File: src/rtl/branch_predict_unit.sv
// Direct-mapped branch target predictor with per-entry saturating counters.
// After reset or a flush, the table is swept one entry per cycle before
// lookups and updates are accepted.
//
// state   | meaning
// --------+-----------------------------------------------------------
// ST_INIT | sweep pointer clears one valid bit per cycle; ready = 0
// ST_RUN  | table accepts lookups and updates; ready = 1
module branch_predict_unit #(
  parameter int ENTRIES = 16,
  parameter int CNT_W   = 2,
  parameter int STAT_W  = 16
) (
  input  logic              clk,
  input  logic              rst,
  input  logic              flush_table,
  output logic              ready,
  input  logic              lookup_valid,
  input  logic [31:0]       lookup_pc,
  output logic              pred_valid,
  output logic              pred_hit,
  output logic              pred_taken,
  output logic [31:0]       pred_target,
  input  logic              update_valid,
  input  logic [31:0]       update_pc,
  input  logic              update_taken,
  input  logic [31:0]       update_target,
  input  logic              update_mispredict,
  output logic [STAT_W-1:0] stat_lookups,
  output logic [STAT_W-1:0] stat_mispredicts
);

  localparam int IDX_W = $clog2(ENTRIES);
  localparam int TAG_W = 30 - IDX_W;

  localparam logic [IDX_W-1:0]  LAST_IDX = IDX_W'(ENTRIES - 1);
  localparam logic [CNT_W-1:0]  CNT_ONE  = CNT_W'(1);
  localparam logic [CNT_W-1:0]  CNT_MAX  = CNT_W'((1 << CNT_W) - 1);
  localparam logic [CNT_W-1:0]  CNT_WEAK = CNT_W'(1 << (CNT_W - 1));
  localparam logic [STAT_W-1:0] STAT_ONE = STAT_W'(1);
  localparam logic [STAT_W-1:0] STAT_MAX = '1;

  typedef enum logic {ST_INIT, ST_RUN} state_t;

  state_t           state;
  logic [IDX_W-1:0] sweep_ptr;

  logic             tbl_valid  [ENTRIES];
  logic [TAG_W-1:0] tbl_tag    [ENTRIES];
  logic [31:0]      tbl_target [ENTRIES];
  logic [CNT_W-1:0] tbl_cnt    [ENTRIES];

  logic [IDX_W-1:0] lk_idx, up_idx;
  logic [TAG_W-1:0] lk_tag, up_tag;
  logic             lk_acc, up_acc, lk_hit, lk_taken, up_hit;
  logic [CNT_W-1:0] up_cnt;
  logic [1:0]       unused_upd_lsb;

  assign lk_idx   = lookup_pc[IDX_W+1:2];
  assign lk_tag   = lookup_pc[31:IDX_W+2];
  assign up_idx   = update_pc[IDX_W+1:2];
  assign up_tag   = update_pc[31:IDX_W+2];
  assign unused_upd_lsb = update_pc[1:0];

  // a flush in the same cycle drops the update entirely
  assign lk_acc   = lookup_valid && ready;
  assign up_acc   = update_valid && ready && !flush_table;

  assign lk_hit   = tbl_valid[lk_idx] && (tbl_tag[lk_idx] == lk_tag);
  assign lk_taken = lk_hit && tbl_cnt[lk_idx][CNT_W-1];
  assign up_hit   = tbl_valid[up_idx] && (tbl_tag[up_idx] == up_tag);
  assign up_cnt   = tbl_cnt[up_idx];

  // sequencing: sweep the table in INIT, then sit in RUN until flushed
  always_ff @(posedge clk) begin
    if (rst) begin
      state     <= ST_INIT;
      sweep_ptr <= '0;
      ready     <= 1'b0;
    end else if (flush_table) begin
      state     <= ST_INIT;
      sweep_ptr <= '0;
      ready     <= 1'b0;
    end else begin
      case (state)
        ST_INIT: begin
          sweep_ptr <= sweep_ptr + IDX_W'(1);
          if (sweep_ptr == LAST_IDX) begin
            state <= ST_RUN;
            ready <= 1'b1;
          end
        end
        ST_RUN: begin
          state <= ST_RUN;
        end
        default: begin
          state     <= ST_INIT;
          sweep_ptr <= '0;
          ready     <= 1'b0;
        end
      endcase
    end
  end

  // table storage: sweep clears, resolved branches train or allocate
  always_ff @(posedge clk) begin
    if (!rst) begin
      if (state == ST_INIT) begin
        tbl_valid[sweep_ptr] <= 1'b0;
      end else if (up_acc) begin
        if (up_hit) begin
          if (update_taken) begin
            tbl_cnt[up_idx]    <= (up_cnt == CNT_MAX) ? up_cnt : up_cnt + CNT_ONE;
            tbl_target[up_idx] <= update_target;
          end else begin
            tbl_cnt[up_idx]    <= (up_cnt == '0) ? up_cnt : up_cnt - CNT_ONE;
          end
        end else if (update_taken) begin
          tbl_valid[up_idx]  <= 1'b1;
          tbl_tag[up_idx]    <= up_tag;
          tbl_target[up_idx] <= update_target;
          tbl_cnt[up_idx]    <= CNT_WEAK;
        end
      end
    end
  end

  // registered prediction; reads see pre-update contents of this cycle
  always_ff @(posedge clk) begin
    if (rst) begin
      pred_valid  <= 1'b0;
      pred_hit    <= 1'b0;
      pred_taken  <= 1'b0;
      pred_target <= '0;
    end else begin
      pred_valid <= lk_acc;
      if (lk_acc) begin
        pred_hit    <= lk_hit;
        pred_taken  <= lk_taken;
        pred_target <= lk_taken ? tbl_target[lk_idx] : lookup_pc + 32'd4;
      end
    end
  end

  // saturating statistics, kept across flushes
  always_ff @(posedge clk) begin
    if (rst) begin
      stat_lookups     <= '0;
      stat_mispredicts <= '0;
    end else begin
      if (lk_acc && stat_lookups != STAT_MAX)
        stat_lookups <= stat_lookups + STAT_ONE;
      if (up_acc && update_mispredict && stat_mispredicts != STAT_MAX)
        stat_mispredicts <= stat_mispredicts + STAT_ONE;
    end
  end

endmodule

File: config.mk
export PLATFORM = ihp-sg13g2
export DESIGN_NAME = branch_predict_unit
export DESIGN_NICKNAME = d
export VERILOG_FILES = /design/src/rtl/branch_predict_unit.sv
export SDC_FILE = /design/constraint.sdc
export NUM_CORES = 1
export LEC_CHECK = 0
export CAP_MARGIN = 20
export CORE_MARGIN = 20
export CORE_UTILIZATION = 57
export CTS_CLUSTER_DIAMETER = 200
export DETAILED_ROUTE_END_ITERATION = 10
export DONT_BUFFER_PORTS = 1
export GPL_TIMING_DRIVEN = 0
export HOLD_SLACK_MARGIN = 0.15
export MAX_ROUTING_LAYER = Metal4
export PLACE_DENSITY = 0.81
export SLEW_MARGIN = 20
export SYNTH_ARGS = -nofsm -noshare
export SYNTH_HDL_FRONTEND = slang
export SYNTH_SLANG_ARGS = --single-unit
File: constraint.sdc
create_clock -name clk -period 2.5 [get_ports clk]
set_input_delay 0.5 -clock clk [delete_from_list [all_inputs] [get_ports clk]]
set_output_delay 0.5 -clock clk [all_outputs]
set_load 0.05 [all_outputs]
==> report_table.html, run 1 <==
<table>
<tr><th>Metric</th><th>Value</th></tr>
<tr><th colspan="2">Outcome</th></tr>
<tr><td>Result of the run</td><td>finished with violations</td></tr>
<tr><td>Violated checks</td><td>fanout limit, setup timing</td></tr>
<tr><th colspan="2">Placement</th></tr>
<tr><td>Half-perimeter wire length of the detailed placement result</td><td>209000 um</td></tr>
<tr><td>RePlAce Congestion</td><td>0.754</td></tr>
<tr><td>Number of port buffers</td><td>0</td></tr>
<tr><td>Placed Cells</td><td>5378</td></tr>
<tr><th colspan="2">Synthesis</th></tr>
<tr><td>Number of warnings reported in the yosys synthesis log</td><td>1</td></tr>
<tr><td>Number of distinct standard cells referenced by the synthesized netlist</td><td>37</td></tr>
<tr><td>Post-synth top area share</td><td>51.9%</td></tr>
<tr><td>Biggest area contributors in the synthesized netlist</td><td>sg13g2_dfrbpq_1 52%, sg13g2_mux2_1 18%, sg13g2_mux4_1 14%</td></tr>
<tr><td>Sequential fraction of the synthesis area</td><td>51.9%</td></tr>
<tr><td>Yosys top cell by area</td><td>sg13g2_dfrbpq_1</td></tr>
<tr><td>Total of flip-flops plus latches after synthesis</td><td>1049</td></tr>
<tr><td>Mean Syn Cell Area</td><td>24.7 um^2</td></tr>
<tr><td>Most used flip-flop cell after synthesis</td><td>sg13g2_dfrbpq_1</td></tr>
<tr><td>Syn Inst Count</td><td>4007</td></tr>
<tr><td>Combined area of all synthesized cells</td><td>99100 um^2</td></tr>
<tr><th colspan="2">GRT</th></tr>
<tr><td>Number of antenna violations at the first check in global routing</td><td>4</td></tr>
<tr><td>Metal4 track utilization from global routing</td><td>1.42%</td></tr>
<tr><td>Global-route wire length before repair</td><td>390000 um</td></tr>
<tr><td>Total congestion overflow after global routing</td><td>0</td></tr>
<tr><td>Largest net degree at the start of global routing</td><td>17</td></tr>
<tr><td>Combined global-route utilization of all metal layers</td><td>23.5%</td></tr>
<tr><td>Vias in the first global route</td><td>40100</td></tr>
<tr><td>Peak-usage layer in the global routing report</td><td>Metal2</td></tr>
<tr><td>Metal3 usage</td><td>29.6%</td></tr>
<tr><td>Global routing Metal2 resource utilization</td><td>37.9%</td></tr>
<tr><th colspan="2">Critical path</th></tr>
<tr><td>Worst path required time</td><td>2790 ps</td></tr>
<tr><td>Data arrival time of the critical path</td><td>3450 ps</td></tr>
<tr><td>Worst r2r src</td><td>tbl_tag[4][2]</td></tr>
<tr><td>Critical-path cell list</td><td>buf_8 -&gt; buf_8 -&gt; inv_1 -&gt; buf_4 -&gt; buf_8 -&gt; buf_8 -&gt; buf_2 -&gt; nor3_1 -&gt; nor4_2 -&gt; nand4_1 -&gt; a221oi_1 -&gt; and4_1 -&gt; nand4_1 -&gt; buf_4 -&gt; nand2b_2 -&gt; buf_16 -&gt; buf_16 -&gt; or2_2 -&gt; buf_16 -&gt; buf_16 -&gt; buf_16 -&gt; mux2_1</td></tr>
<tr><td>Critical path capture point type</td><td>register</td></tr>
<tr><td>Flop-to-flop setup slack</td><td>-320 ps</td></tr>
<tr><td>Largest fanout on the critical path</td><td>8</td></tr>
<tr><td>Source of the critical timing path</td><td>update_pc[3]</td></tr>
<tr><td>Family with the most delay on the worst path</td><td>buffers and inverters</td></tr>
<tr><td>Library cell contributing the largest single delay on the critical path</td><td>sg13g2_nand4_1</td></tr>
<tr><td>Largest stage delay, worst path</td><td>270 ps</td></tr>
<tr><td>R2R cell count</td><td>16</td></tr>
<tr><td>Capture point of the worst reg-to-reg path</td><td>tbl_tag[11][16]</td></tr>
<tr><td>Startpoint types</td><td>primary input</td></tr>
<tr><td>Cell type with the highest occurrence count on the critical path</td><td>sg13g2_buf_16</td></tr>
<tr><td>Critical path class</td><td>primary input to register</td></tr>
<tr><td>Number of buffers and inverters on the critical path</td><td>13</td></tr>
<tr><th colspan="2">Route</th></tr>
<tr><td>First drt pass iteration count</td><td>10</td></tr>
<tr><td>Iteration-0 DRC Markers</td><td>5652</td></tr>
<tr><td>Vias post-DR</td><td>43400</td></tr>
<tr><td>Vias/cell</td><td>7.59</td></tr>
<tr><td>Routed length on Metal3</td><td>141000 um</td></tr>
<tr><td>DRT Wirelength</td><td>303000 um</td></tr>
<tr><td>Number of antenna-violating nets in the routed design</td><td>0</td></tr>
<tr><td>Routed length on Metal4</td><td>34800 um</td></tr>
<tr><td>Wirelength per Cell</td><td>53.1 um</td></tr>
<tr><td>Sum of routed wire segments on Metal2</td><td>127000 um</td></tr>
<tr><td>Count of unresolved DRC violations after routing</td><td>0</td></tr>
<tr><th colspan="2">Timing</th></tr>
<tr><td>Slew Limit Headroom</td><td>79.2%</td></tr>
<tr><td>Pins over their fanout limit</td><td>1</td></tr>
<tr><td>Fmax</td><td>0.316 GHz</td></tr>
<tr><td>Total negative setup slack</td><td>-364030 ps</td></tr>
<tr><td>Worst Max-Slew Pin Slew</td><td>522 ps</td></tr>
<tr><td>Smallest setup slack after layout</td><td>-664 ps</td></tr>
<tr><td>RSZ-0062 raised after global routing</td><td>yes</td></tr>
<tr><td>Worst setup skew after layout</td><td>26.9 ps</td></tr>
<tr><td>Final Hold Vio Count</td><td>0</td></tr>
<tr><td>Worst hold margin</td><td>277 ps</td></tr>
<tr><td>Count of final setup violators</td><td>899</td></tr>
<tr><td>Minimum clock period after layout</td><td>3160 ps</td></tr>
<tr><td>Share of the cycle needed by the critical path after routing</td><td>127%</td></tr>
<tr><td>Total count of max-transition violations in the final report</td><td>0</td></tr>
<tr><th colspan="2">Pwr</th></tr>
<tr><td>Relative contribution of sequential cells to total power</td><td>54.9%</td></tr>
<tr><td>Leakage dissipation</td><td>4.06 uW</td></tr>
<tr><td>Areal power density over the cells</td><td>329 nW/um^2</td></tr>
<tr><td>Switching share of power</td><td>16.4%</td></tr>
<tr><td>Power dissipated by switching net loads</td><td>6810 uW</td></tr>
<tr><td>Combinational cell fraction of total power</td><td>5.6%</td></tr>
<tr><td>Internal</td><td>34600 uW</td></tr>
<tr><td>Worst ir drop on vdd</td><td>5.60 mV</td></tr>
<tr><td>Clk network pwr share</td><td>39.6%</td></tr>
<tr><th colspan="2">Clock network</th></tr>
<tr><td>TritonCTS clock tree</td><td>done</td></tr>
<tr><td>Htree depth</td><td>5</td></tr>
<tr><td>TritonCTS sink count</td><td>1049</td></tr>
<tr><td>Clock edge transition at the registers on the reported setup and hold paths</td><td>30 ps</td></tr>
<tr><td>Maximum root-to-sink buffer count</td><td>4</td></tr>
<tr><td>Clock buffer count from CTS</td><td>181</td></tr>
<tr><td>Buffer type at the clock tree root</td><td>sg13g2_buf_16</td></tr>
<tr><td>Clock latency reported for the late side of the worst-skew pair</td><td>430 ps</td></tr>
<tr><td># hold bufs at CTS</td><td>0</td></tr>
<tr><th colspan="2">Finish</th></tr>
<tr><td>Layout cell share with drive strength beyond 1</td><td>13.1%</td></tr>
<tr><td>Growth of design area from synthesis to finish</td><td>27.3%</td></tr>
<tr><td>Final #Nets</td><td>5809</td></tr>
<tr><td>Utilization after layout</td><td>73.4%</td></tr>
<tr><td>Post-layout instance count excluding filler cells</td><td>5715</td></tr>
<tr><th colspan="2">Worst hold path</th></tr>
<tr><td>Worst hold path type</td><td>primary input to register</td></tr>
<tr><td>HP Start</td><td>update_pc[11]</td></tr>
<tr><td>End point of the worst hold path</td><td>tbl_tag[14][5]</td></tr>
<tr><td>Count of cells along the worst hold path</td><td>2</td></tr>
<tr><th colspan="2">Floorplanning</th></tr>
<tr><td>TAP cells</td><td>0</td></tr>
<tr><td>Width of the chip</td><td>457 um</td></tr>
<tr><td>Area enclosed by the die boundary</td><td>209000 um^2</td></tr>
<tr><td>Number of I/O pins</td><td>171</td></tr>
<tr><td>Cell Rows</td><td>109</td></tr>
<tr><td>Initial core utilization</td><td>57.7%</td></tr>
<tr><td>Standard cell core area</td><td>172000 um^2</td></tr>
<tr><td>Die extent in y</td><td>457 um</td></tr>
<tr><th colspan="2">Flow run</th></tr>
<tr><td>Count of maximum capacitance violations</td><td>0</td></tr>
</table>
-- what timing repair did --
item	4_1_cts	5_1_grt
pin swaps	36	29
setup buffers	100	79
endpoints found under the setup margin	1010	882
resized for setup	666	226
cloned	0	0
-- sequential cells by signal, indices dropped and copies added, names as in the netlist --
register,count
tbl_target,512
tbl_tag,416
pred_target,32
tbl_cnt,32
stat_lookups,16
stat_mispredicts,16
tbl_valid,16
sweep_ptr,4
pred_hit,1
pred_taken,1
pred_valid,1
ready,1
state,1
-- layout by cell type, fill, tap and decap left out, types with 35 or more instances in the layout --
master | synthesis | layout
sg13g2_nor3_1 | 42 | 38
sg13g2_buf_8 | 47 | 161
sg13g2_inv_1 | 67 | 68
sg13g2_xnor2_1 | 65 | 65
sg13g2_buf_16 | 18 | 344
sg13g2_buf_2 | 87 | 101
sg13g2_dfrbpq_1 | 1049 | 1048
sg13g2_o21ai_1 | 197 | 197
sg13g2_nand2_1 | 243 | 208
sg13g2_mux2_1 | 987 | 984
sg13g2_mux4_1 | 369 | 369
sg13g2_nand2_2 | 0 | 35
sg13g2_nand3_1 | 45 | 45
sg13g2_buf_4 | 58 | 61
sg13g2_a21oi_1 | 62 | 56
sg13g2_nor2_1 | 157 | 145
sg13g2_buf_1 | 261 | 458
sg13g2_tiehi | 1 | 1049
-- cell families (layout without fill, tap and decap cells) --
logic type | count (synthesis) | count (layout) | share of synthesized area, %
AND/OR/NAND/NOR | 644 | 644 | 5.40
buffers and inverters | 539 | 1194 | 5.88
XOR/XNOR | 98 | 98 | 1.44
flip-flops | 1049 | 1049 | 51.9
AO/OA/AOI/OAI | 320 | 320 | 3.14
multiplexers | 1356 | 1356 | 32.3
other | 1 | 1054 | 0.00733
-- cells in the mapped netlist, types with 45 or more instances --
cell type and instances:
sg13g2_buf_4 58, sg13g2_buf_8 47, sg13g2_dfrbpq_1 1049, sg13g2_a21oi_1 62, sg13g2_mux2_1 987, sg13g2_nand3_1 45, sg13g2_o21ai_1 197, sg13g2_buf_1 261
sg13g2_buf_2 87, sg13g2_inv_1 67, sg13g2_mux4_1 369, sg13g2_nor2_1 157, sg13g2_nand2_1 243, sg13g2_xnor2_1 65
-- worst max path at each step --
stage                 endpoint  slack, ps  cells after the start
2_1_floorplan   tbl_tag[11][6]         70                     17
3_5_place_dp   tbl_tag[11][19]      -3270                     23
5_1_grt        tbl_tag[11][19]       -670                     22
3_3_place_gp    tbl_tag[6][21]       -970                     19
4_1_cts        tbl_tag[11][20]       -330                     22
6_report       tbl_tag[11][16]       -660                     22
-- metrics by stage --
| step | cell area [um^2] | total power, uW | worst slack [ps] |
|---|---|---|---|
| 2_1_floorplan | 107000 | 24300 | 65.8 |
| 3_3_place_gp | 107000 | 24700 | -973 |
| 3_5_place_dp | 109000 | 24900 | -3270 |
| 4_1_cts | 124000 | 40900 | -333 |
| 5_1_grt | 126000 | 41900 | -671 |
| 6_report | 126000 | 41500 | -664 |
-- worst reg2reg max path, delay by kind of cell (launching register included) --
kind            cells  stage delay, ps
simple gates        6             990
flops               1             220
mux                 2             440
compound gates      2             460
buf+inv             6             610
-- power by group through the flow --
stage / clock [uW] / combinational (uW) / sequential [uW]
2_1_floorplan: 0 / 1390 / 22900
3_3_place_gp: 0 / 1810 / 22900
3_5_place_dp: 0 / 1950 / 22900
4_1_cts: 16100 / 2110 / 22700
5_1_grt: 16800 / 2340 / 22700
6_report: 16400 / 2310 / 22700
-- metal layers --
layer / share of wire, % / up-vias
Metal5: 0 / -
Metal2: 42 / 21100
Metal3: 47 / 4083
Metal1: - / 18200
Metal4: 11 / 0
-- cell type report --
type,count,area [um^2]
tie,1049,7610
sequential,1049,51400
multi-input combinational,2418,42100
clock inverter,1,5.44
antenna,5,27.2
inverter,68,372
clock buffer,186,8440
buffer,464,6830
timing repair buffer,475,9260
fill,5959,45600
Note: power is estimated with default switching activity, not from simulation.
==> run 2, diff against run 1 <==
Settings changed: CORE_UTILIZATION 57 to 63, PLACE_DENSITY 0.81 to 0.85.
Clock period 2.5 ns to 3.5 ns, I/O delays scaled along.
==> report_table.html, run 2 (synthesized netlist as in run 1, its figures left out) <==
<table>
<tr><th>Metric</th><th>Value</th></tr>
<tr><th colspan="2">Timing</th></tr>
<tr><td>Pins over their fanout limit</td><td>1 (unchanged)</td></tr>
<tr><td>Worst setup skew after layout</td><td>41.2 ps (+14.3 ps)</td></tr>
<tr><td>Fmax</td><td>0.274 GHz</td></tr>
<tr><td>Worst hold margin</td><td>297 ps (+19.7 ps)</td></tr>
<tr><td>Final Hold Vio Count</td><td>0 (unchanged)</td></tr>
<tr><td>Slew Limit Headroom</td><td>74.5% (-4.7 points)</td></tr>
<tr><td>Share of the cycle needed by the critical path after routing</td><td>104%</td></tr>
<tr><td>Smallest setup slack after layout</td><td>-152 ps (+512 ps)</td></tr>
<tr><td>Worst Max-Slew Pin Slew</td><td>639 ps (+117 ps)</td></tr>
<tr><td>Minimum clock period after layout</td><td>3650 ps</td></tr>
<tr><td>Count of final setup violators</td><td>239 (-73%)</td></tr>
<tr><td>Total count of max-transition violations in the final report</td><td>0 (unchanged)</td></tr>
<tr><th colspan="2">Floorplanning</th></tr>
<tr><td>Standard cell core area</td><td>156000 um^2 (-9.3%)</td></tr>
<tr><td>Area enclosed by the die boundary</td><td>191000 um^2 (-8.7%)</td></tr>
<tr><td>Number of I/O pins</td><td>171 (unchanged)</td></tr>
<tr><td>Width of the chip</td><td>437 um (-4.5%)</td></tr>
<tr><td>TAP cells</td><td>0 (unchanged)</td></tr>
<tr><td>Die extent in y</td><td>437 um (-4.5%)</td></tr>
<tr><td>Initial core utilization</td><td>63.6% (+5.9 points)</td></tr>
<tr><td>Cell Rows</td><td>104 (-4.6%)</td></tr>
<tr><th colspan="2">Finish</th></tr>
<tr><td>Final #Nets</td><td>5669 (-2.4%)</td></tr>
<tr><td>Registers with the most flip-flops</td><td>tbl_target: 512 flops, tbl_tag: 416 flops</td></tr>
<tr><td>Utilization after layout</td><td>76.1% (+2.7 points)</td></tr>
<tr><td>Growth of design area from synthesis to finish</td><td>19.6%</td></tr>
<tr><td>Layout cell share with drive strength beyond 1</td><td>9.66% (-3.5 points)</td></tr>
<tr><td>Most used cells in the layout excluding fill and tap cells</td><td>1049 x sg13g2_dfrbpq_1, 1049 x sg13g2_tiehi, 987 x sg13g2_mux2_1</td></tr>
<tr><td>Biggest register</td><td>tbl_target</td></tr>
<tr><td>Largest register FFs</td><td>512 (unchanged)</td></tr>
<tr><td>Filler Cells Inserted</td><td>5428 (-8.9%)</td></tr>
<tr><td>Post-route cell area</td><td>119000 um^2 (-6.0%)</td></tr>
<tr><th colspan="2">Critical path</th></tr>
<tr><td>Largest fanout on the critical path</td><td>8 (unchanged)</td></tr>
<tr><td>Worst path required time</td><td>3790 ps (+1000 ps)</td></tr>
<tr><td>WP depth</td><td>21 (-4.5%)</td></tr>
<tr><td>Largest stage delay, worst path</td><td>330 ps (+60 ps)</td></tr>
<tr><td>Startpoint types</td><td>primary input</td></tr>
<tr><td>Cell type with the highest occurrence count on the critical path</td><td>sg13g2_buf_4</td></tr>
<tr><td>Data arrival time of the critical path</td><td>3940 ps (+490 ps)</td></tr>
<tr><td>Library cell contributing the largest single delay on the critical path</td><td>sg13g2_nor3_2</td></tr>
<tr><td>Number of buffers and inverters on the critical path</td><td>11 (-2)</td></tr>
<tr><td>Critical path class</td><td>primary input to register</td></tr>
<tr><td>Family with the most delay on the worst path</td><td>buffers and inverters</td></tr>
<tr><td>Critical path capture point type</td><td>register</td></tr>
<tr><td>Critical-path cell list</td><td>buf_8 -&gt; buf_4 -&gt; buf_4 -&gt; buf_4 -&gt; mux4_1 -&gt; a22oi_1 -&gt; nand2_1 -&gt; xor2_1 -&gt; nor3_2 -&gt; and4_1 -&gt; nand4_1 -&gt; buf_4 -&gt; nand2b_2 -&gt; buf_8 -&gt; buf_16 -&gt; buf_4 -&gt; or2_2 -&gt; buf_8 -&gt; buf_16 -&gt; buf_2 -&gt; mux2_1</td></tr>
<tr><td>R2R cell count</td><td>17 (+1)</td></tr>
<tr><th colspan="2">GRT</th></tr>
<tr><td>Vias in the first global route</td><td>39600 (-1.4%)</td></tr>
<tr><td>Total congestion overflow after global routing</td><td>0 (unchanged)</td></tr>
<tr><td>Number of antenna violations at the first check in global routing</td><td>1 (-3)</td></tr>
<tr><td>Global-route wire length before repair</td><td>375000 um (-3.8%)</td></tr>
<tr><td>Combined global-route utilization of all metal layers</td><td>24.8% (+1.3 points)</td></tr>
<tr><td>Largest net degree at the start of global routing</td><td>17 (unchanged)</td></tr>
<tr><th colspan="2">Outcome</th></tr>
<tr><td>Result of the run</td><td>finished with violations</td></tr>
<tr><td>Violated checks</td><td>fanout limit, setup timing</td></tr>
<tr><th colspan="2">Clock network</th></tr>
<tr><td>Clock buffer count from CTS</td><td>181 (unchanged)</td></tr>
<tr><td>Maximum root-to-sink buffer count</td><td>4 (unchanged)</td></tr>
<tr><td>Clock latency reported for the late side of the worst-skew pair</td><td>430 ps (about the same)</td></tr>
<tr><td>Buffer type at the clock tree root</td><td>sg13g2_buf_16</td></tr>
<tr><td>Clock edge transition at the registers on the reported setup and hold paths</td><td>30 ps (about the same)</td></tr>
<tr><td># hold bufs at CTS</td><td>0 (unchanged)</td></tr>
<tr><td>TritonCTS sink count</td><td>1049 (unchanged)</td></tr>
<tr><td>Htree depth</td><td>5 (unchanged)</td></tr>
<tr><td>TritonCTS clock tree</td><td>done</td></tr>
<tr><th colspan="2">Route</th></tr>
<tr><td>Routed length on Metal4</td><td>21500 um (-38%)</td></tr>
<tr><td>First drt pass iteration count</td><td>5 (-5)</td></tr>
<tr><td>Vias/cell</td><td>7.24 (-4.6%)</td></tr>
<tr><td>DRT Wirelength</td><td>272000 um (-10%)</td></tr>
<tr><td>Routed length on Metal3</td><td>133000 um (-5.9%)</td></tr>
<tr><td>Iteration-0 DRC Markers</td><td>4238 (-25%)</td></tr>
<tr><td>Highest routed metal layer</td><td>Metal4</td></tr>
<tr><td>Vias post-DR</td><td>40300 (-7.0%)</td></tr>
<tr><td>Sum of routed wire segments on Metal2</td><td>117000 um (-7.8%)</td></tr>
<tr><td>Count of unresolved DRC violations after routing</td><td>0 (unchanged)</td></tr>
<tr><td>Number of antenna-violating nets in the routed design</td><td>0 (unchanged)</td></tr>
<tr><td>Wirelength per Cell</td><td>48.8 um (-8.1%)</td></tr>
<tr><th colspan="2">Flow run</th></tr>
<tr><td>Count of maximum capacitance violations</td><td>0 (unchanged)</td></tr>
<tr><th colspan="2">Placement</th></tr>
<tr><td>Half-perimeter wire length of the detailed placement result</td><td>205000 um (-1.7%)</td></tr>
<tr><td>Cell area reported after detailed placement</td><td>109000 um^2 (unchanged)</td></tr>
<tr><td>RePlAce Congestion</td><td>0.746 (-1.0%)</td></tr>
<tr><td>Number of port buffers</td><td>0 (unchanged)</td></tr>
<tr><th colspan="2">Pwr</th></tr>
<tr><td>Overall power after layout</td><td>29400 uW (-29%)</td></tr>
<tr><td>Worst ir drop on vdd</td><td>5.30 mV (-5.4%)</td></tr>
<tr><td>Leakage dissipation</td><td>3.29 uW (-19%)</td></tr>
<tr><td>Areal power density over the cells</td><td>248 nW/um^2 (-25%)</td></tr>
<tr><th colspan="2">Worst hold path</th></tr>
<tr><td>Count of cells along the worst hold path</td><td>2 (unchanged)</td></tr>
<tr><td>Worst hold path type</td><td>register to register</td></tr>
</table>
-- run 2: changes by cell type in the layout (fill, tap and decap cells not counted), moves of 4 or more --
cell,change
sg13g2_antennanp,-4
sg13g2_nor2_1,+12
sg13g2_buf_16,-134
sg13g2_buf_2,+42
sg13g2_nor2_2,-12
sg13g2_buf_1,+7
sg13g2_nand2_1,+35
sg13g2_buf_8,-94
sg13g2_nand2_2,-35
sg13g2_a21oi_2,-6
sg13g2_buf_4,+39
sg13g2_a21oi_1,+6
-- run 2: final timing paths --
kind                endpoint  slack [ps]             from
max          tbl_tag[14][15]        -150     update_pc[3]
min           tbl_tag[2][15]         300   tbl_tag[2][15]
max reg2reg  tbl_tag[14][15]         380  tbl_tag[11][14]
min reg2reg   tbl_tag[2][15]         300   tbl_tag[2][15]
-- run 2: cell type report --
type	count	area [um^2]	area share, %
diodes	1	5.44	0.00459
plain buffers	470	5530	4.67
clock buffers	186	8440	7.12
clock inverters	1	5.44	0.00459
inverters	68	372	0.314
multi-input cells	2418	41900	35.4
flip-flops and latches	1049	51400	43.4
tie cells	1049	7610	6.42
repair buffers	329	3260	2.75
-- run 2: through the flow --
| stage | cells | worst slack [ps] | TNS, ps |
|---|---|---|---|
| global placement | 5055 | -226 | -35910 |
| global route | 5571 | -9.31 | -9.31 |
| finish | 5571 | -152 | -10860 |
| floorplan | 5055 | 866 | 0 |
| CTS | 5570 | 1.17 | 0 |
| detailed placement | 5378 | -2440 | -1055430 |
-- run 2: worst reg2reg max path, delay by kind of cell, from the launching register on --
family / cells / stage delay [ps]
mux: 2 / 460
simple gates: 6 / 1110
xor+xnor: 1 / 300
compound gates: 1 / 100
flops: 1 / 200
buf+inv: 7 / 850
-- run 2: power breakdown --
group / switching (uW) / internal (uW)
combinational: 817 / 693
clock: 3910 / 7740
sequential: 3.08 / 16200
-- run 2: repair_timing --
item | 4_1_cts | 5_1_grt
pin swaps | 9 | 18
resized for setup | 168 | 60
endpoints found under the setup margin | 890 | 253
cloned | 0 | 0
setup buffers | 5 | 1
-- run 2: metal layers --
metal,vias to the layer above,track usage (%)
Metal4,0,1.13
Metal1,17900,-
Metal3,2687,31.8
Metal2,19800,39.5
Metal5,-,-
==> run 3, diff against run 2 <==
Settings changed: MAX_ROUTING_LAYER Metal4 to default.
==> report_table.html, run 3 (synthesized netlist as in run 1, its figures left out) <==
<table>
<tr><th>Metric</th><th>Value</th></tr>
<tr><th colspan="2">Outcome</th></tr>
<tr><td>Result of the run</td><td>finished with violations</td></tr>
<tr><td>Violated checks</td><td>fanout limit, setup timing</td></tr>
<tr><th colspan="2">Placement</th></tr>
<tr><td>RePlAce Congestion</td><td>0.593 (-20%)</td></tr>
<tr><td>Cell area reported after detailed placement</td><td>109000 um^2 (unchanged)</td></tr>
<tr><td>Number of port buffers</td><td>0 (unchanged)</td></tr>
<tr><td>Half-perimeter wire length of the detailed placement result</td><td>205000 um (unchanged)</td></tr>
<tr><th colspan="2">Timing</th></tr>
<tr><td>Slew Limit Headroom</td><td>74.1% (-0.42 points)</td></tr>
<tr><td>Pins over their fanout limit</td><td>1 (unchanged)</td></tr>
<tr><td>Minimum clock period after layout</td><td>3710 ps (+55.1 ps)</td></tr>
<tr><td>Final Hold Vio Count</td><td>0 (unchanged)</td></tr>
<tr><td>Total count of max-transition violations in the final report</td><td>0 (unchanged)</td></tr>
<tr><td>Worst hold margin</td><td>298 ps (+1.08 ps)</td></tr>
<tr><td>Worst setup skew after layout</td><td>32.1 ps (-9.18 ps)</td></tr>
<tr><td>Fmax</td><td>0.270 GHz (-1.5%)</td></tr>
<tr><td>RSZ-0062 raised after global routing</td><td>no</td></tr>
<tr><td>Share of the cycle needed by the critical path after routing</td><td>106% (+1.6 points)</td></tr>
<tr><td>Smallest setup slack after layout</td><td>-207 ps (-55.1 ps)</td></tr>
<tr><td>Total negative setup slack</td><td>-28560 ps (-17700 ps)</td></tr>
<tr><td>Worst Max-Slew Pin Slew</td><td>649 ps (+10.6 ps)</td></tr>
<tr><td>Count of final setup violators</td><td>279 (+17%)</td></tr>
<tr><th colspan="2">Clock network</th></tr>
<tr><td>TritonCTS clock tree</td><td>done</td></tr>
<tr><td>Htree depth</td><td>5 (unchanged)</td></tr>
<tr><td>Clock latency reported for the late side of the worst-skew pair</td><td>430 ps (about the same)</td></tr>
<tr><td>Clock buffer count from CTS</td><td>181 (unchanged)</td></tr>
<tr><td>TritonCTS sink count</td><td>1049 (unchanged)</td></tr>
<tr><td>Maximum root-to-sink buffer count</td><td>4 (unchanged)</td></tr>
<tr><td>Clock edge transition at the registers on the reported setup and hold paths</td><td>20 ps (about the same)</td></tr>
<tr><td>Buffer type at the clock tree root</td><td>sg13g2_buf_16</td></tr>
<tr><td># hold bufs at CTS</td><td>0 (unchanged)</td></tr>
<tr><th colspan="2">GRT</th></tr>
<tr><td>Combined global-route utilization of all metal layers</td><td>17.9% (-6.8 points)</td></tr>
<tr><td>Largest net degree at the start of global routing</td><td>17 (unchanged)</td></tr>
<tr><td>Number of antenna violations at the first check in global routing</td><td>1 (unchanged)</td></tr>
<tr><td>Global-route wire length before repair</td><td>371000 um (-1.0%)</td></tr>
<tr><td>Total congestion overflow after global routing</td><td>0 (unchanged)</td></tr>
<tr><td>Vias in the first global route</td><td>39000 (-1.3%)</td></tr>
<tr><th colspan="2">Route</th></tr>
<tr><td>Count of unresolved DRC violations after routing</td><td>0 (unchanged)</td></tr>
<tr><td>Routed length on Metal4</td><td>22600 um (+5.3%)</td></tr>
<tr><td>Sum of routed wire segments on Metal2</td><td>116000 um (-1.2%)</td></tr>
<tr><td>Routed length on Metal3</td><td>128000 um (-3.6%)</td></tr>
<tr><td>Vias post-DR</td><td>39800 (-1.4%)</td></tr>
<tr><td>Vias/cell</td><td>7.14 (-1.4%)</td></tr>
<tr><td>Iteration-0 DRC Markers</td><td>3665 (-14%)</td></tr>
<tr><td>Number of antenna-violating nets in the routed design</td><td>0 (unchanged)</td></tr>
<tr><td>Wirelength per Cell</td><td>48.8 um (about the same)</td></tr>
<tr><td>First drt pass iteration count</td><td>6 (+1)</td></tr>
<tr><td>DRT Wirelength</td><td>272000 um (about the same)</td></tr>
<tr><th colspan="2">Floorplanning</th></tr>
<tr><td>Standard cell core area</td><td>156000 um^2 (unchanged)</td></tr>
<tr><td>Number of I/O pins</td><td>171 (unchanged)</td></tr>
<tr><td>TAP cells</td><td>0 (unchanged)</td></tr>
<tr><td>Width of the chip</td><td>437 um (unchanged)</td></tr>
<tr><td>Area enclosed by the die boundary</td><td>191000 um^2 (unchanged)</td></tr>
<tr><td>Die extent in y</td><td>437 um (unchanged)</td></tr>
<tr><td>Initial core utilization</td><td>63.6% (unchanged)</td></tr>
<tr><td>Cell Rows</td><td>104 (unchanged)</td></tr>
<tr><th colspan="2">Finish</th></tr>
<tr><td>Most used cells in the layout excluding fill and tap cells</td><td>1049 x sg13g2_dfrbpq_1, 1049 x sg13g2_tiehi, 987 x sg13g2_mux2_1</td></tr>
<tr><td>Largest register FFs</td><td>512 (unchanged)</td></tr>
<tr><td>Filler Cells Inserted</td><td>5453 (+0.46%)</td></tr>
<tr><td>Biggest register</td><td>tbl_target</td></tr>
<tr><td>Registers with the most flip-flops</td><td>tbl_target: 512 flops, tbl_tag: 416 flops</td></tr>
<tr><td>Growth of design area from synthesis to finish</td><td>19.5% (about the same)</td></tr>
<tr><td>Final #Nets</td><td>5671 (+0.035%)</td></tr>
<tr><td>Layout cell share with drive strength beyond 1</td><td>9.66% (about the same)</td></tr>
<tr><td>Post-route cell area</td><td>118000 um^2 (about the same)</td></tr>
<tr><th colspan="2">Critical path</th></tr>
<tr><td>Critical path capture point type</td><td>register</td></tr>
<tr><td>Worst setup path endpoint</td><td>tbl_tag[7][25]</td></tr>
<tr><td>Critical path class</td><td>primary input to register</td></tr>
<tr><td>WP depth</td><td>23 (+9.5%)</td></tr>
<tr><td>Worst path required time</td><td>3780 ps (about the same)</td></tr>
<tr><td>Flop-to-flop setup slack</td><td>400 ps (+20 ps)</td></tr>
<tr><td>Largest stage delay, worst path</td><td>320 ps (about the same)</td></tr>
<tr><td>Source of the critical timing path</td><td>update_pc[2]</td></tr>
<tr><td>Worst r2r src</td><td>tbl_tag[11][14]</td></tr>
<tr><td>Critical-path cell list</td><td>buf_16 -&gt; buf_16 -&gt; buf_8 -&gt; buf_8 -&gt; buf_8 -&gt; mux4_1 -&gt; a22oi_1 -&gt; nand2_1 -&gt; xor2_1 -&gt; nor3_2 -&gt; and4_1 -&gt; nand4_1 -&gt; buf_4 -&gt; nand2b_2 -&gt; buf_8 -&gt; buf_16 -&gt; buf_4 -&gt; or2_2 -&gt; buf_16 -&gt; buf_8 -&gt; buf_16 -&gt; buf_4 -&gt; mux2_1</td></tr>
<tr><td>Number of buffers and inverters on the critical path</td><td>13 (+2)</td></tr>
<tr><td>Largest fanout on the critical path</td><td>8 (unchanged)</td></tr>
<tr><td>Library cell contributing the largest single delay on the critical path</td><td>sg13g2_xor2_1</td></tr>
<tr><td>Capture point of the worst reg-to-reg path</td><td>tbl_tag[7][25]</td></tr>
<tr><td>Family with the most delay on the worst path</td><td>buffers and inverters</td></tr>
<tr><td>Data arrival time of the critical path</td><td>3990 ps (+50 ps)</td></tr>
<tr><td>Startpoint types</td><td>primary input</td></tr>
<tr><td>R2R cell count</td><td>18 (+1)</td></tr>
<tr><th colspan="2">Pwr</th></tr>
<tr><td>Leakage dissipation</td><td>3.29 uW (about the same)</td></tr>
<tr><td>Areal power density over the cells</td><td>248 nW/um^2 (about the same)</td></tr>
<tr><td>Worst ir drop on vdd</td><td>5.49 mV (+3.6%)</td></tr>
<tr><th colspan="2">Flow run</th></tr>
<tr><td>Count of maximum capacitance violations</td><td>0 (unchanged)</td></tr>
<tr><th colspan="2">Worst hold path</th></tr>
<tr><td>Worst hold path type</td><td>register to register</td></tr>
<tr><td>HP Start</td><td>tbl_tag[8][21]</td></tr>
</table>
[run 3: cell count changes in the layout (fill, tap and decap cells not counted), sizes merged]
cell and delta:
buf +2
[run 3: metal layers]
layer / track usage (%) / vias to the layer above / part of all wire [%]
Metal1: - / 17900 / -
Metal2: 38.2 / 19200 / 43
Metal5: 1.02 / - / 1.9
Metal3: 30.8 / 2505 / 47
Metal4: 2.49 / 248 / 8.3
[run 3: metrics by stage]
step,utilization (%),worst slack (ps),total power [uW],std cells
after floorplan,-,866,17400,5055
after global placement,68.5,-226,17700,5055
after detailed placement,70.0,-2440,17800,5378
after CTS,75.9,1.17,29200,5570
after global routing,76.1,1.56,29700,5573
final,76.1,-207,29400,5573
[run 3: worst min path at each step]
stage,cells past startpoint,to
after CTS,2,tbl_tag[4][6]
after detailed placement,2,tbl_tag[9][21]
after global routing,2,tbl_tag[8][21]
after global placement,2,tbl_tag[2][4]
after floorplan,2,tbl_cnt[13][0]
final,2,tbl_tag[8][21]
[run 3: timing repair]
item	4_1_cts	5_1_grt
cloned	0	0
endpoints found under the hold margin	0	0
setup buffers	5	2
setup endpoints to repair	890	305
resized for setup	168	56
pin swaps	9	13
[run 3: where the power goes]
part	internal [uW]	switching [uW]
Sequential	16200	2.92
Combinational	692	807
Clock	7730	3900
[run 3: layout make-up]
class / count / area (um^2) / area share, %
diodes: 1 / 5.44 / 0.00460
plain buffers: 471 / 5470 / 4.62
clock buffers: 186 / 8440 / 7.12
clock inverters: 1 / 5.44 / 0.00460
inverters: 68 / 374 / 0.316
multi-input cells: 2418 / 41900 / 35.4
flip-flops and latches: 1049 / 51400 / 43.4
tie cells: 1049 / 7610 / 6.43
repair buffers: 330 / 3240 / 2.74
[run 3: worst reg2reg max path, stage by stage, from the launching register on]
cell and delay (ps):
sg13g2_dfrbpq_1 200, sg13g2_mux4_1 240, sg13g2_a22oi_1 100, sg13g2_nand2_1 70, sg13g2_xor2_1 320, sg13g2_nor3_2 310, sg13g2_and4_1 260, sg13g2_nand4_1 270
sg13g2_buf_4 160, sg13g2_nand2b_2 40, sg13g2_buf_8 80, sg13g2_buf_16 60, sg13g2_buf_4 110, sg13g2_or2_2 120, sg13g2_buf_16 80, sg13g2_buf_8 100
sg13g2_buf_16 100, sg13g2_buf_4 170, sg13g2_mux2_1 190
